===== config.mk =====
export PLATFORM = ihp-sg13g2
export DESIGN_NAME = audio_sfx_scheduler_flat
export DESIGN_NICKNAME = d
export VERILOG_FILES = /design/src/rtl/audio_sfx_scheduler_if.sv /design/src/rtl/audio_sfx_scheduler.sv /design/src/flat_wrapper.sv
export SDC_FILE = /design/constraint.sdc
export NUM_CORES = 1
export LEC_CHECK = 0
export ABC_CLOCK_PERIOD_IN_PS = 1800
export BUFFER_PORTS_ARGS = -buffer_cell sg13g2_buf_4
export CORE_MARGIN = 30
export CORE_UTILIZATION = 30
export CTS_CLUSTER_SIZE = 7
export DETAILED_ROUTE_END_ITERATION = 8
export GPL_TIMING_DRIVEN = 0
export PLACE_DENSITY = 0.61
export SLEW_MARGIN = 0
export SYNTH_ARGS = -nofsm -noshare
export SYNTH_HDL_FRONTEND = slang
export SYNTH_SLANG_ARGS = --single-unit
export TNS_END_PERCENT = 20

===== constraint.sdc =====
create_clock -name HCLK -period 1.8 [get_ports HCLK]
set_input_delay 0.09 -clock HCLK [delete_from_list [all_inputs] [get_ports HCLK]]
set_output_delay 0.09 -clock HCLK [all_outputs]
set_load 0.005 [all_outputs]

===== src/rtl/audio_sfx_scheduler_if.sv =====
// Request/grant handshake between game-logic requesters and the SFX scheduler.
// PERWIDTH mirrors audio_values.vh so the bundle elaborates standalone.
`ifndef PERWIDTH
`define PERWIDTH 12
`endif

interface audio_sfx_scheduler_if #(
  parameter int DURWIDTH  = 8,
  parameter int PRIOWIDTH = 2
);
  logic                  req_valid;
  logic                  req_ready;
  logic [`PERWIDTH-1:0]  req_period;
  logic [DURWIDTH-1:0]   req_dur;
  logic [PRIOWIDTH-1:0]  req_prio;
  logic                  grant_valid;
  logic [1:0]            grant_chan;

  modport master (
    output req_valid, req_period, req_dur, req_prio,
    input  req_ready, grant_valid, grant_chan
  );

  modport slave (
    input  req_valid, req_period, req_dur, req_prio,
    output req_ready, grant_valid, grant_chan
  );
endinterface


===== src/rtl/audio_sfx_scheduler.sv =====
// Allocates one-shot tone requests to 4 mixer channels and times them out on tick.
// Build option: AUDIO_SFX_PREEMPT_EN enables priority-based preemption of busy channels.
`ifndef PERWIDTH
`define PERWIDTH 12
`endif

module audio_sfx_scheduler #(
  parameter int DURWIDTH  = 8,
  parameter int PRIOWIDTH = 2
) (
  input  logic                 HCLK,
  input  logic                 reset,
  input  logic                 tick,
  input  logic                 stop_all,
  audio_sfx_scheduler_if.slave req,
  output logic [3:0]           busy,
  output logic [3:0]           mute,
  output logic [`PERWIDTH-1:0] period0,
  output logic [`PERWIDTH-1:0] period1,
  output logic [`PERWIDTH-1:0] period2,
  output logic [`PERWIDTH-1:0] period3
);

  logic [3:0]                       busy_q, busy_d;
  logic [3:0][DURWIDTH-1:0]         rem_q, rem_d;
  logic [3:0][`PERWIDTH-1:0]        per_q, per_d;
  logic                             grant_vld_q, grant_vld_d;
  logic [1:0]                       grant_chan_q, grant_chan_d;

  logic                             free_vld;
  logic [1:0]                       free_idx;
  logic                             room;
  logic [1:0]                       sel;
  logic                             load;

`ifdef AUDIO_SFX_PREEMPT_EN
  logic [3:0][PRIOWIDTH-1:0]        prio_q, prio_d;
  logic                             vic_vld;
  logic [1:0]                       vic_idx;
  logic [PRIOWIDTH-1:0]             vic_prio;
`else
  logic                             unused_prio;
  assign unused_prio = ^req.req_prio;
`endif

  always_comb begin
    free_vld = 1'b0;
    free_idx = 2'd0;
    for (int i = 3; i >= 0; i--) begin
      if (!busy_q[i]) begin
        free_vld = 1'b1;
        free_idx = 2'(i);
      end
    end
`ifdef AUDIO_SFX_PREEMPT_EN
    // Strict '<' keeps the lowest index on ties and never evicts an equal priority.
    vic_vld  = 1'b0;
    vic_idx  = 2'd0;
    vic_prio = '0;
    for (int i = 0; i < 4; i++) begin
      if ((prio_q[i] < req.req_prio) && (!vic_vld || (prio_q[i] < vic_prio))) begin
        vic_vld  = 1'b1;
        vic_idx  = 2'(i);
        vic_prio = prio_q[i];
      end
    end
    room = free_vld || vic_vld;
    sel  = free_vld ? free_idx : vic_idx;
`else
    room = free_vld;
    sel  = free_idx;
`endif
  end

  assign req.req_ready = !stop_all && room;
  assign load = req.req_valid && req.req_ready && (req.req_dur != '0);

  always_comb begin
    busy_d       = busy_q;
    rem_d        = rem_q;
    per_d        = per_q;
`ifdef AUDIO_SFX_PREEMPT_EN
    prio_d       = prio_q;
`endif
    grant_vld_d  = load;
    grant_chan_d = load ? sel : grant_chan_q;
    for (int i = 0; i < 4; i++) begin
      if (stop_all) begin
        busy_d[i] = 1'b0;
      end else if (load && (sel == 2'(i))) begin
        // A load overrides a same-cycle tick on this channel.
        busy_d[i] = 1'b1;
        rem_d[i]  = req.req_dur;
        per_d[i]  = req.req_period;
`ifdef AUDIO_SFX_PREEMPT_EN
        prio_d[i] = req.req_prio;
`endif
      end else if (tick && busy_q[i]) begin
        if (rem_q[i] == DURWIDTH'(1)) begin
          busy_d[i] = 1'b0;
        end else begin
          rem_d[i] = rem_q[i] - DURWIDTH'(1);
        end
      end
    end
  end

  always_ff @(posedge HCLK or posedge reset) begin
    if (reset) begin
      busy_q       <= '0;
      rem_q        <= '0;
      per_q        <= '0;
      grant_vld_q  <= 1'b0;
      grant_chan_q <= 2'd0;
`ifdef AUDIO_SFX_PREEMPT_EN
      prio_q       <= '0;
`endif
    end else begin
      busy_q       <= busy_d;
      rem_q        <= rem_d;
      per_q        <= per_d;
      grant_vld_q  <= grant_vld_d;
      grant_chan_q <= grant_chan_d;
`ifdef AUDIO_SFX_PREEMPT_EN
      prio_q       <= prio_d;
`endif
    end
  end

  assign req.grant_valid = grant_vld_q;
  assign req.grant_chan  = grant_chan_q;
  assign busy            = busy_q;
  assign mute            = ~busy_q;
  assign period0         = per_q[0];
  assign period1         = per_q[1];
  assign period2         = per_q[2];
  assign period3         = per_q[3];

endmodule


===== src/flat_wrapper.sv =====
// flat-port wrapper written by rule: the top's interface ports become plain ports
module audio_sfx_scheduler_flat 
#(
  parameter int DURWIDTH  = 8,
  parameter int PRIOWIDTH = 2
)
  (HCLK, reset, tick, stop_all, busy, mute, period0, period1, period2, period3, req_req_valid, req_req_period, req_req_dur, req_req_prio, req_req_ready, req_grant_valid, req_grant_chan);
  audio_sfx_scheduler_if #(.DURWIDTH(DURWIDTH), .PRIOWIDTH(PRIOWIDTH)) req_i ();
  input  logic HCLK;
  input  logic reset;
  input  logic tick;
  input  logic stop_all;
  output logic [3:0] busy;
  output logic [3:0] mute;
  output logic [`PERWIDTH-1:0] period0;
  output logic [`PERWIDTH-1:0] period1;
  output logic [`PERWIDTH-1:0] period2;
  output logic [`PERWIDTH-1:0] period3;
  input wire logic [$bits(req_i.req_valid)-1:0] req_req_valid;
  input wire logic [$bits(req_i.req_period)-1:0] req_req_period;
  input wire logic [$bits(req_i.req_dur)-1:0] req_req_dur;
  input wire logic [$bits(req_i.req_prio)-1:0] req_req_prio;
  output wire logic [$bits(req_i.req_ready)-1:0] req_req_ready;
  output wire logic [$bits(req_i.grant_valid)-1:0] req_grant_valid;
  output wire logic [$bits(req_i.grant_chan)-1:0] req_grant_chan;
  assign req_i.req_valid = req_req_valid;
  assign req_i.req_period = req_req_period;
  assign req_i.req_dur = req_req_dur;
  assign req_i.req_prio = req_req_prio;
  assign req_req_ready = req_i.req_ready;
  assign req_grant_valid = req_i.grant_valid;
  assign req_grant_chan = req_i.grant_chan;
  audio_sfx_scheduler #(.DURWIDTH(DURWIDTH), .PRIOWIDTH(PRIOWIDTH)) u_core (.HCLK(HCLK), .reset(reset), .tick(tick), .stop_all(stop_all), .req(req_i), .busy(busy), .mute(mute), .period0(period0), .period1(period1), .period2(period2), .period3(period3));
endmodule

==> flow_summary.ini, run 1 <==
[die]
rows = 41
core_area_mm2 = 0.0244
die_y_um = 218
dieArea_mm2 = 0.0476
taps = 0
ios = 87
start_util = 0.307
die_w_um = 218

[critical_path]
reg2regPathDepth = 8
path_cells = dlygate4sd3_1, buf_4, nor4_2, a21oi_2, buf_8, buf_1, nand2_1, buf_2, buf_1, mux2_1
worst_path_max_delay_cell = dlygate4sd3_1
required_ns = 1.99
worstPathArrival_ns = 1.87
worst-setup-path-type = input port to flip-flop
cp_max_fo = 8
cp-end-kind = flip-flop
max_stage_delay_ns = 0.36
cp_top_family = buffers and inverters
cp_num_buf_inv = 6
crit_top_cell = buf_1
start_kind = input port
crit_cells = 10

[sta]
timing.final.ws_setup_ns = 0.116
finalCriticalPeriod_ns = 1.68
fin_crit_sh = 0.936
tightestPinTransition_ns = 0.341
slew_headroom = 0.864
grt_setup_unrepaired = no
setup_viol = 0
fmax_mhz = 594
final-hold-violation-count = 0
drv_fanout = 1
report.final.slew_viol_count = 0
skew_ns = 0.0126
whs_ns = 0.0241

[grt]
grt_use_metal4 = 0
gr-total-overflow = 0
grt_util_metal3 = 0.0829
gr-usage-metal2 = 0.131
top_usage_layer = Metal2
grt_pass1_wl_um = 26800
antenna_found_initial = 0
grt_usage = 0.0522
grt_max_degree = 17
grt_pass1_vias = 3350

[route]
firstDrtPassIters = 4
wirelength_um = 18300
postRouteAntennaNets = 0
vias = 3183
drc_errors = 0
drt_iter0_drc = 173
viasPerCell = 6.30
route.detailed.wl_per_inst_um = 36.2

[synth]
synthFlopType = dfrbpq_1
ys_seq_area_frac = 0.568
synth_cells = 346
yosysUniqueCellTypes = 32
ys_ff_latch = 87
yosys_warnings = 1
synth_area_per_cell_um2 = 21.7
netlist_area_mm2 = 0.00750
syn_nets = 373

[cts]
cts_made_buffers = 17
cts.clk_slew.worst_paths_ns = 0.03
post-cts-setup-buffers = 0
cts_root_buffer = buf_8
cts_buffer_depth = 2
clock_latency_ns = 0.31
cts_tree = done
cts_sinks = 87
h-tree-depth = 4

[power_and_ir_drop]
peakVddDrop_uv = 5720
p_total_w = 0.00638
powerDensity_mw_per_mm2 = 635
p_leak_nw = 980

[run_status]
violations = max-fanout violations
outcome = finished, violations left

[layout]
syn_to_final_growth_pct = 33.9
nNetsFinal = 525
final_cells = 505
antenna_cells = 0
drive_gt1_frac = 0.234

[worst_hold_path]
whs_path_depth = 2
hold_path.class = input port to flip-flop

[placement]
dp_cells = 461
gp_routability_congestion = 0.533
dp_hpwl_um = 14200
port_buffers = 84
post-place-ws_ns = -0.0447

[job]
cap_viol_max_count = 0
[worst paths after layout]
kind                                           from  slack (ns)                       end
min reg2reg                u_core.req.grant_chan[1]        0.29  u_core.req.grant_chan[1]
max in group asynchronous                     reset        0.99            u_core.busy[2]
min in group asynchronous                     reset        0.35          u_core.rem_q[29]
max reg2reg                          u_core.busy[0]        0.17           u_core.rem_q[3]
max                                  req_req_dur[5]        0.12         u_core.period1[0]
min                                  req_req_dur[6]        0.02          u_core.rem_q[30]
[cell type report]
| cell class | instances | area [um^2] |
|---|---|---|
| fillers | 1456 | 14400 |
| flip-flops and latches | 87 | 4260 |
| multi-input cells | 218 | 2900 |
| repair buffers | 133 | 1740 |
| clock buffers | 17 | 749 |
| plain buffers | 18 | 205 |
| inverters | 23 | 127 |
| clock inverters | 9 | 49.0 |
[registers in the layout, indices dropped and copies added, names as in the netlist]
name                    cells
u_core.rem_q               32
u_core.period0             12
u_core.period1             12
u_core.period2             12
u_core.period3             12
u_core.busy                 4
u_core.req.grant_chan       2
u_core.req.grant_valid      1
[cells in the final DEF (no fill, tap or decap), types with 2 or more instances in the layout]
cell type,synthesis,routed
a21o_1,2,2
a21oi_1,11,11
a221oi_1,7,7
a22oi_1,3,3
and2_1,3,3
and3_1,4,4
buf_1,7,38
buf_16,0,16
buf_2,6,6
buf_4,2,86
buf_8,3,4
dfrbpq_1,87,87
dlygate4sd3_1,0,18
inv_1,23,31
mux2_1,73,73
nand2_1,11,11
nand2b_1,4,4
nand3_1,6,6
nand3b_1,4,4
nand4_1,9,9
nor2_1,13,13
nor2b_1,3,3
nor3_1,12,12
nor4_1,10,10
nor4_2,2,2
o21ai_1,5,5
or2_1,4,4
or3_1,3,3
or4_1,3,3
xnor2_1,16,16
xor2_1,7,7
[Yosys cell counts, types with 2 or more instances]
cell	instances	area share
nor4_1	10	0.015
a21oi_1	11	0.013
buf_1	7	0.0068
nand2b_1	4	0.0048
buf_4	2	0.0039
nand3_1	6	0.0073
xor2_1	7	0.014
and3_1	4	0.0068
nand4_1	9	0.013
nor4_2	2	0.0058
and2_1	3	0.0036
or4_1	3	0.0058
a22oi_1	3	0.0043
mux2_1	73	0.18
nand3b_1	4	0.0068
xnor2_1	16	0.031
or2_1	4	0.0048
a221oi_1	7	0.014
nand2_1	11	0.011
buf_8	3	0.0094
or3_1	3	0.0051
nor3_1	12	0.015
buf_2	6	0.0073
nor2b_1	3	0.0036
a21o_1	2	0.0034
o21ai_1	5	0.0061
dfrbpq_1	87	0.57
inv_1	23	0.017
nor2_1	13	0.013
[logic make-up after synthesis]
kind of cell           Yosys count  share of synthesized area
AND/OR/NAND/NOR                 92                      0.122
XOR/XNOR                        23                     0.0445
buffers and inverters           41                     0.0440
AO/OA/AOI/OAI                   30                     0.0445
multiplexers                    73                      0.177
flip-flops                      87                      0.568
[per-layer routing]
layer	wire [um]	part of all wire
Metal3	8020	0.44
Metal2	9990	0.55
Metal4	257	0.014
Metal5	0	0
[worst register-to-register path: stages (launching register included)]
cell and delay (ns):
dfrbpq_1 0.20, buf_2 0.10, buf_1 0.15, nor2_1 0.09, buf_4 0.12, buf_1 0.24
buf_4 0.19, buf_1 0.21, mux2_1 0.21
[power by group]
group / switching, W / total, W / internal, W
Sequential: 0.000197 / 0.00340 / 0.00321
Clock: 0.000628 / 0.00197 / 0.00135
Combinational: 0.000386 / 0.000997 / 0.000611
[metrics by stage]
step | setup TNS (ns) | instance area (um^2) | util
after global routing | 0 | 10000 | 0.411
after detailed placement | -0.130 | 8940 | 0.367
after floorplan | 0 | 7500 | -
final | 0 | 10000 | 0.411
after global placement | 0 | 8720 | 0.357
after CTS | 0 | 10000 | 0.411
[repair_timing]
| item | in CTS | in global routing |
|---|---|---|
| hold buffers | 17 | 1 |
| endpoints found under the hold margin | 54 | 1 |
| gates resized for setup | 0 | 0 |
Power figures use the tool's default switching activity.
==> run 2: changes to the inputs <==
- SETUP_SLACK_MARGIN: unset -> 0.2
==> flow_summary.ini, run 2 (synthesis gave the netlist of run 1 again) <==
[run_status]
outcome = finished, violations left
violations = max-fanout violations

[die]
die_w_um = 218
start_util = 0.307
rows = 41
core_area_mm2 = 0.0244
die_y_um = 218
dieArea_mm2 = 0.0476
ios = 87
taps = 0

[route]
drt_iter0_drc = 188
dr.max_layer_used = Metal5
dr_wl_metal4_um = 304
vias = 3206
viasPerCell = 6.32
route.detailed.wl_per_inst_um = 36.2
wirelength_um = 18400
postRouteAntennaNets = 0
drt-metal2-wl_um = 9970
drc_errors = 0
firstDrtPassIters = 4
wl_metal3_um = 8080

[layout]
syn_to_final_growth_pct = 34.4
antenna_cells = 0
top_register = u_core.rem_q
drive_gt1_frac = 0.239
nNetsFinal = 527
largest_register_ffs = 32
final_common_cell = dfrbpq_1
mostFrequentLayoutCells = dfrbpq_1 (87), buf_4 (86), mux2_1 (73)
post-route-util = 0.413
fill_cells = 1447

[sta]
fin_crit_sh = 0.841
fmax_mhz = 660
finalCriticalPeriod_ns = 1.51
skew_ns = 0.0137
drv_fanout = 1
tightestPinTransition_ns = 0.342
whs_ns = 0.0130
grt_setup_unrepaired = yes
setup_viol = 0
slew_headroom = 0.864
report.final.slew_viol_count = 0
final-hold-violation-count = 0
setup_tns_ns = 0

[placement]
port_buffers = 84
dp_hpwl_um = 14200
gp_routability_congestion = 0.533

[worst_hold_path]
hold_path.class = input port to flip-flop

[power_and_ir_drop]
p_leak_nw = 980
powerDensity_mw_per_mm2 = 633
p_total_w = 0.00638
peakVddDrop_uv = 5720

[critical_path]
worst-setup-path-type = flip-flop to flip-flop
required_ns = 1.98
path_cells = buf_2, buf_1, nor2_1, buf_4, buf_2, buf_4, buf_1, mux2_1
cp_num_buf_inv = 6
cp-end-kind = flip-flop
worst_path_max_delay_cell = buf_1
worstPathArrival_ns = 1.69
start_kind = flip-flop
max_stage_delay_ns = 0.21
cp_top_family = buffers and inverters
cp_max_fo = 8

[grt]
grt_pass1_wl_um = 27000
grt_usage = 0.0525
grt_pass1_vias = 3367
gr-total-overflow = 0
antenna_found_initial = 0
grt_max_degree = 17

[cts]
cts.clk_slew.worst_paths_ns = 0.03
cts_sinks = 87
cts_buffer_depth = 2
post-cts-setup-buffers = 0
clock_latency_ns = 0.31
cts_made_buffers = 17
cts_root_buffer = buf_8
h-tree-depth = 4
cts_tree = done

[job]
cap_viol_max_count = 0
## run 2: changes by cell type in the layout (fill, tap and decap cells not counted)
cell / change
buf_1: -3
buf_2: +3
dlygate4sd3_1: +2
## run 2: final cells by class
type                    instances  area [um^2]  area share
plain buffers                  18          205      0.0204
clock buffers                  17          749      0.0744
clock inverters                 9         49.0     0.00486
inverters                      23          127      0.0126
multi-input cells             218         2900       0.288
flip-flops and latches         87         4260       0.423
repair buffers                135         1780       0.176
## run 2: worst paths after layout
check | cells after the start | from | endpoint | slack [ns]
worst max-delay path | 8 | u_core.busy[0] | u_core.rem_q[3] | 0.29
worst min-delay path | 2 | req_req_dur[7] | u_core.rem_q[31] | 0.01
worst max register to register | 8 | u_core.busy[0] | u_core.rem_q[3] | 0.29
worst min register to register | 2 | u_core.req.grant_chan[1] | u_core.req.grant_chan[1] | 0.29
max in group asynchronous | 5 | reset | u_core.busy[2] | 0.98
min in group asynchronous | 4 | reset | u_core.rem_q[29] | 0.35
## run 2: worst reg2reg max path, stage delays in order, from the launching register on
cell and delay (ns):
dfrbpq_1 0.20, buf_2 0.10, buf_1 0.15, nor2_1 0.09
buf_4 0.12, buf_2 0.17, buf_4 0.15, buf_1 0.21
mux2_1 0.21
## run 2: power by group
| group | switching (W) | internal, W | total, W |
|---|---|---|---|
| combinational | 0.000389 | 0.000614 | 0.00100 |
| sequential | 0.000197 | 0.00321 | 0.00340 |
| clock | 0.000627 | 0.00135 | 0.00197 |
| total | 0.00121 | 0.00517 | 0.00638 |
## run 2: metrics by stage
step	cells	area, um^2	worst slack (ns)
after CTS	506	10100	0.162
after floorplan	346	7500	0.744
after global placement	430	8720	0.342
after global routing	507	10100	0.178
final	507	10100	0.285
after detailed placement	461	8940	-0.0447
## run 2: per-layer routing
layer / track usage / vias up
Metal3: 0.0837 / 56
Metal1: - / 1618
Metal2: 0.131 / 1530
Metal4: 0 / 2
Metal5: 0 / -
## run 2: what timing repair did
action | in CTS | in global routing
cloned | 0 | 0
setup endpoints to repair | 13 | 17
endpoints found under the hold margin | 54 | 1
gates resized for setup | 1 | 2
hold buffers | 19 | 1
==> run 3: changes to the inputs <==
- ABC_AREA: unset -> 1
- ABC_CLOCK_PERIOD_IN_PS: 1800 -> 1400
- PLACE_DENSITY: 0.61 -> 0.58
- clock period: 1.8 -> 1.4 ns (I/O delays scaled with it)
==> flow_summary.ini, run 3 <==
[sta]
tightestPinTransition_ns = 0.258
final-hold-violation-count = 0
drv_fanout = 1
skew_ns = 0.00581
report.final.slew_viol_count = 0
finalCriticalPeriod_ns = 1.32
timing.final.ws_setup_ns = 0.0835
fmax_mhz = 760
setup_viol = 0
fin_crit_sh = 0.940
slew_headroom = 0.897
grt_setup_unrepaired = yes

[route]
vias = 4200
viasPerCell = 5.79
firstDrtPassIters = 4
drt_iter0_drc = 196
route.detailed.wl_per_inst_um = 29.8
postRouteAntennaNets = 0
drc_errors = 0
wirelength_um = 21600

[critical_path]
worstPathArrival_ns = 1.47
start_kind = flip-flop
cp_max_fo = 5
cp-end-kind = flip-flop
worst-setup-path-type = flip-flop to flip-flop
required_ns = 1.55

[grt]
antenna_found_initial = 0
grt_usage = 0.0555
grt_max_degree = 17
grt_pass1_vias = 4265
grt_pass1_wl_um = 31500
gr-total-overflow = 0

[layout]
syn_to_final_growth_pct = 45.8
final_common_cell = nand2_1
final_area_mm2 = 0.0118
regArea_mm2 = 0.00427
mostFrequentLayoutCells = nand2_1 (142), buf_4 (94), dfrbpq_1 (81)
multi_input_area_mm2 = 0.00337
nNetsFinal = 746
top_register = u_core.rem_q
antenna_cells = 0
fill_cells = 1573
largest_register_ffs = 32
drive_gt1_frac = 0.306

[cts]
cts_root_buffer = buf_8
clock_latency_ns = 0.29
cts_buffer_depth = 2
cts.clk_slew.worst_paths_ns = 0.03
cts_tree = done
cts_made_buffers = 17
cts_sinks = 87
h-tree-depth = 4

[synth]
syn_nets = 565
synth_area_leaders = dfrbpq_1 (53%), nand2_1 (16%), o21ai_1 (7.4%), nor2_1 (3.7%), inv_1 (3.5%)
yosysUniqueCellTypes = 26
ys_top_cells_by_count = nand2_1 (176), dfrbpq_1 (87), o21ai_1 (66)
yosysTopAreaCellShare = 0.526
ys_seq_area_frac = 0.526
synth_cells = 538
yosys.area.top_type = dfrbpq_1
synthFlopType = dfrbpq_1
yosys_warnings = 1
ys_ff_latch = 87
yosysMostFrequentCell = nand2_1
netlist_area_mm2 = 0.00810
synth_area_per_cell_um2 = 15.1

[die]
core_area_mm2 = 0.0266
dieArea_mm2 = 0.0503
die_w_um = 224
rows = 43
start_util = 0.305
die_y_um = 224
ios = 87
taps = 0

[power_and_ir_drop]
p_total_w = 0.00866
p_leak_nw = 1030
peakVddDrop_uv = 6790
powerDensity_mw_per_mm2 = 733

[run_status]
outcome = finished, violations left
violations = max-fanout violations

[placement]
port_buffers = 83
gp_routability_congestion = 0.553
dp_hpwl_um = 15900
placed_cell_area_mm2 = 0.00954
post-place-ws_ns = -0.521

[job]
cap_viol_max_count = 0

[worst_hold_path]
hold_path.class = input port to flip-flop
## run 3: cell types whose count changed in the layout (fill, tap and decap cells not counted), moves of 12 or more
cell           before  now
buf_16             16   38
dlygate4sd3_1      20    6
inv_1              31   58
mux2_1             73    8
nand2_1            11  142
nand2_2             0   45
nor2_1             13   39
o21ai_1             5   66
xnor2_1            16    4
## run 3: repair_timing
| item | in CTS | in global routing |
|---|---|---|
| gates resized for setup | 48 | 91 |
| setup endpoints to repair | 67 | 74 |
| hold buffers | 6 | 0 |
| setup buffers | 27 | 14 |
| endpoints found under the hold margin | 12 | 0 |
| pin swaps | 6 | 26 |
## run 3: cells by family (layout without fill, tap and decap cells)
group	Yosys count	in the layout	share of synthesized area
XOR/XNOR	7	7	0.0125
AO/OA/AOI/OAI	75	75	0.0842
multiplexers	8	8	0.0179
buffers and inverters	74	262	0.0750
AND/OR/NAND/NOR	287	287	0.285
flip-flops	87	87	0.526
## run 3: per-stage QoR
step           setup TNS, ns  cells  hold WS, ns   util
5_1_grt              -0.0617    726     0.000238  0.444
3_3_place_gp           -1.45    621        0.281  0.350
3_5_place_dp          -16.01    653        0.284  0.359
4_1_cts                    0    712      0.00123  0.415
6_report                   0    726      0.00665  0.444
2_1_floorplan              0    538        0.184      -
## run 3: final cells by class
type,count,share of cell area
Buffer,21,0.0404
Clock buffer,17,0.0634
Clock inverter,9,0.00415
Inverter,53,0.0259
Multi-Input combinational cell,377,0.285
Sequential cell,87,0.362
Timing Repair Buffer,162,0.220
## run 3: power breakdown
group          internal (W)  switching [W]
sequential          0.00408       0.000305
clock               0.00173       0.000831
combinational      0.000883       0.000832
## run 3: layer usage
metal	wire length (um)	up-vias	GRT usage	share of wire
Metal1	-	2172	-	-
Metal2	10900	1937	0.128	0.50
Metal3	10100	89	0.0963	0.47
Metal4	620	2	0.000596	0.029
Metal5	3	-	0	0.00014
## run 3: worst paths after layout
kind	to	slack (ns)	cells past startpoint	startpoint
worst max-delay path	u_core.rem_q[25]	0.08	12	u_core.busy[2]
worst min-delay path	u_core.rem_q[4]	0.007	3	req_req_dur[4]
worst max register to register	u_core.rem_q[25]	0.08	12	u_core.busy[2]
worst min register to register	u_core.period1[8]	0.29	2	u_core.period1[8]
max in group asynchronous	u_core.period1[6]	0.62	5	reset
min in group asynchronous	u_core.period1[2]	0.17	3	reset
## run 3: critical path, stage by stage (launching register included)
cell and delay [ns]:
dfrbpq_2 0.20, nand2_2 0.05, nor2_2 0.04, nor3_2 0.13, buf_8 0.12, buf_16 0.06, nand3_1 0.06, buf_4 0.10
buf_8 0.08, buf_16 0.07, o21ai_1 0.07, nand2_1 0.12, o21ai_1 0.07
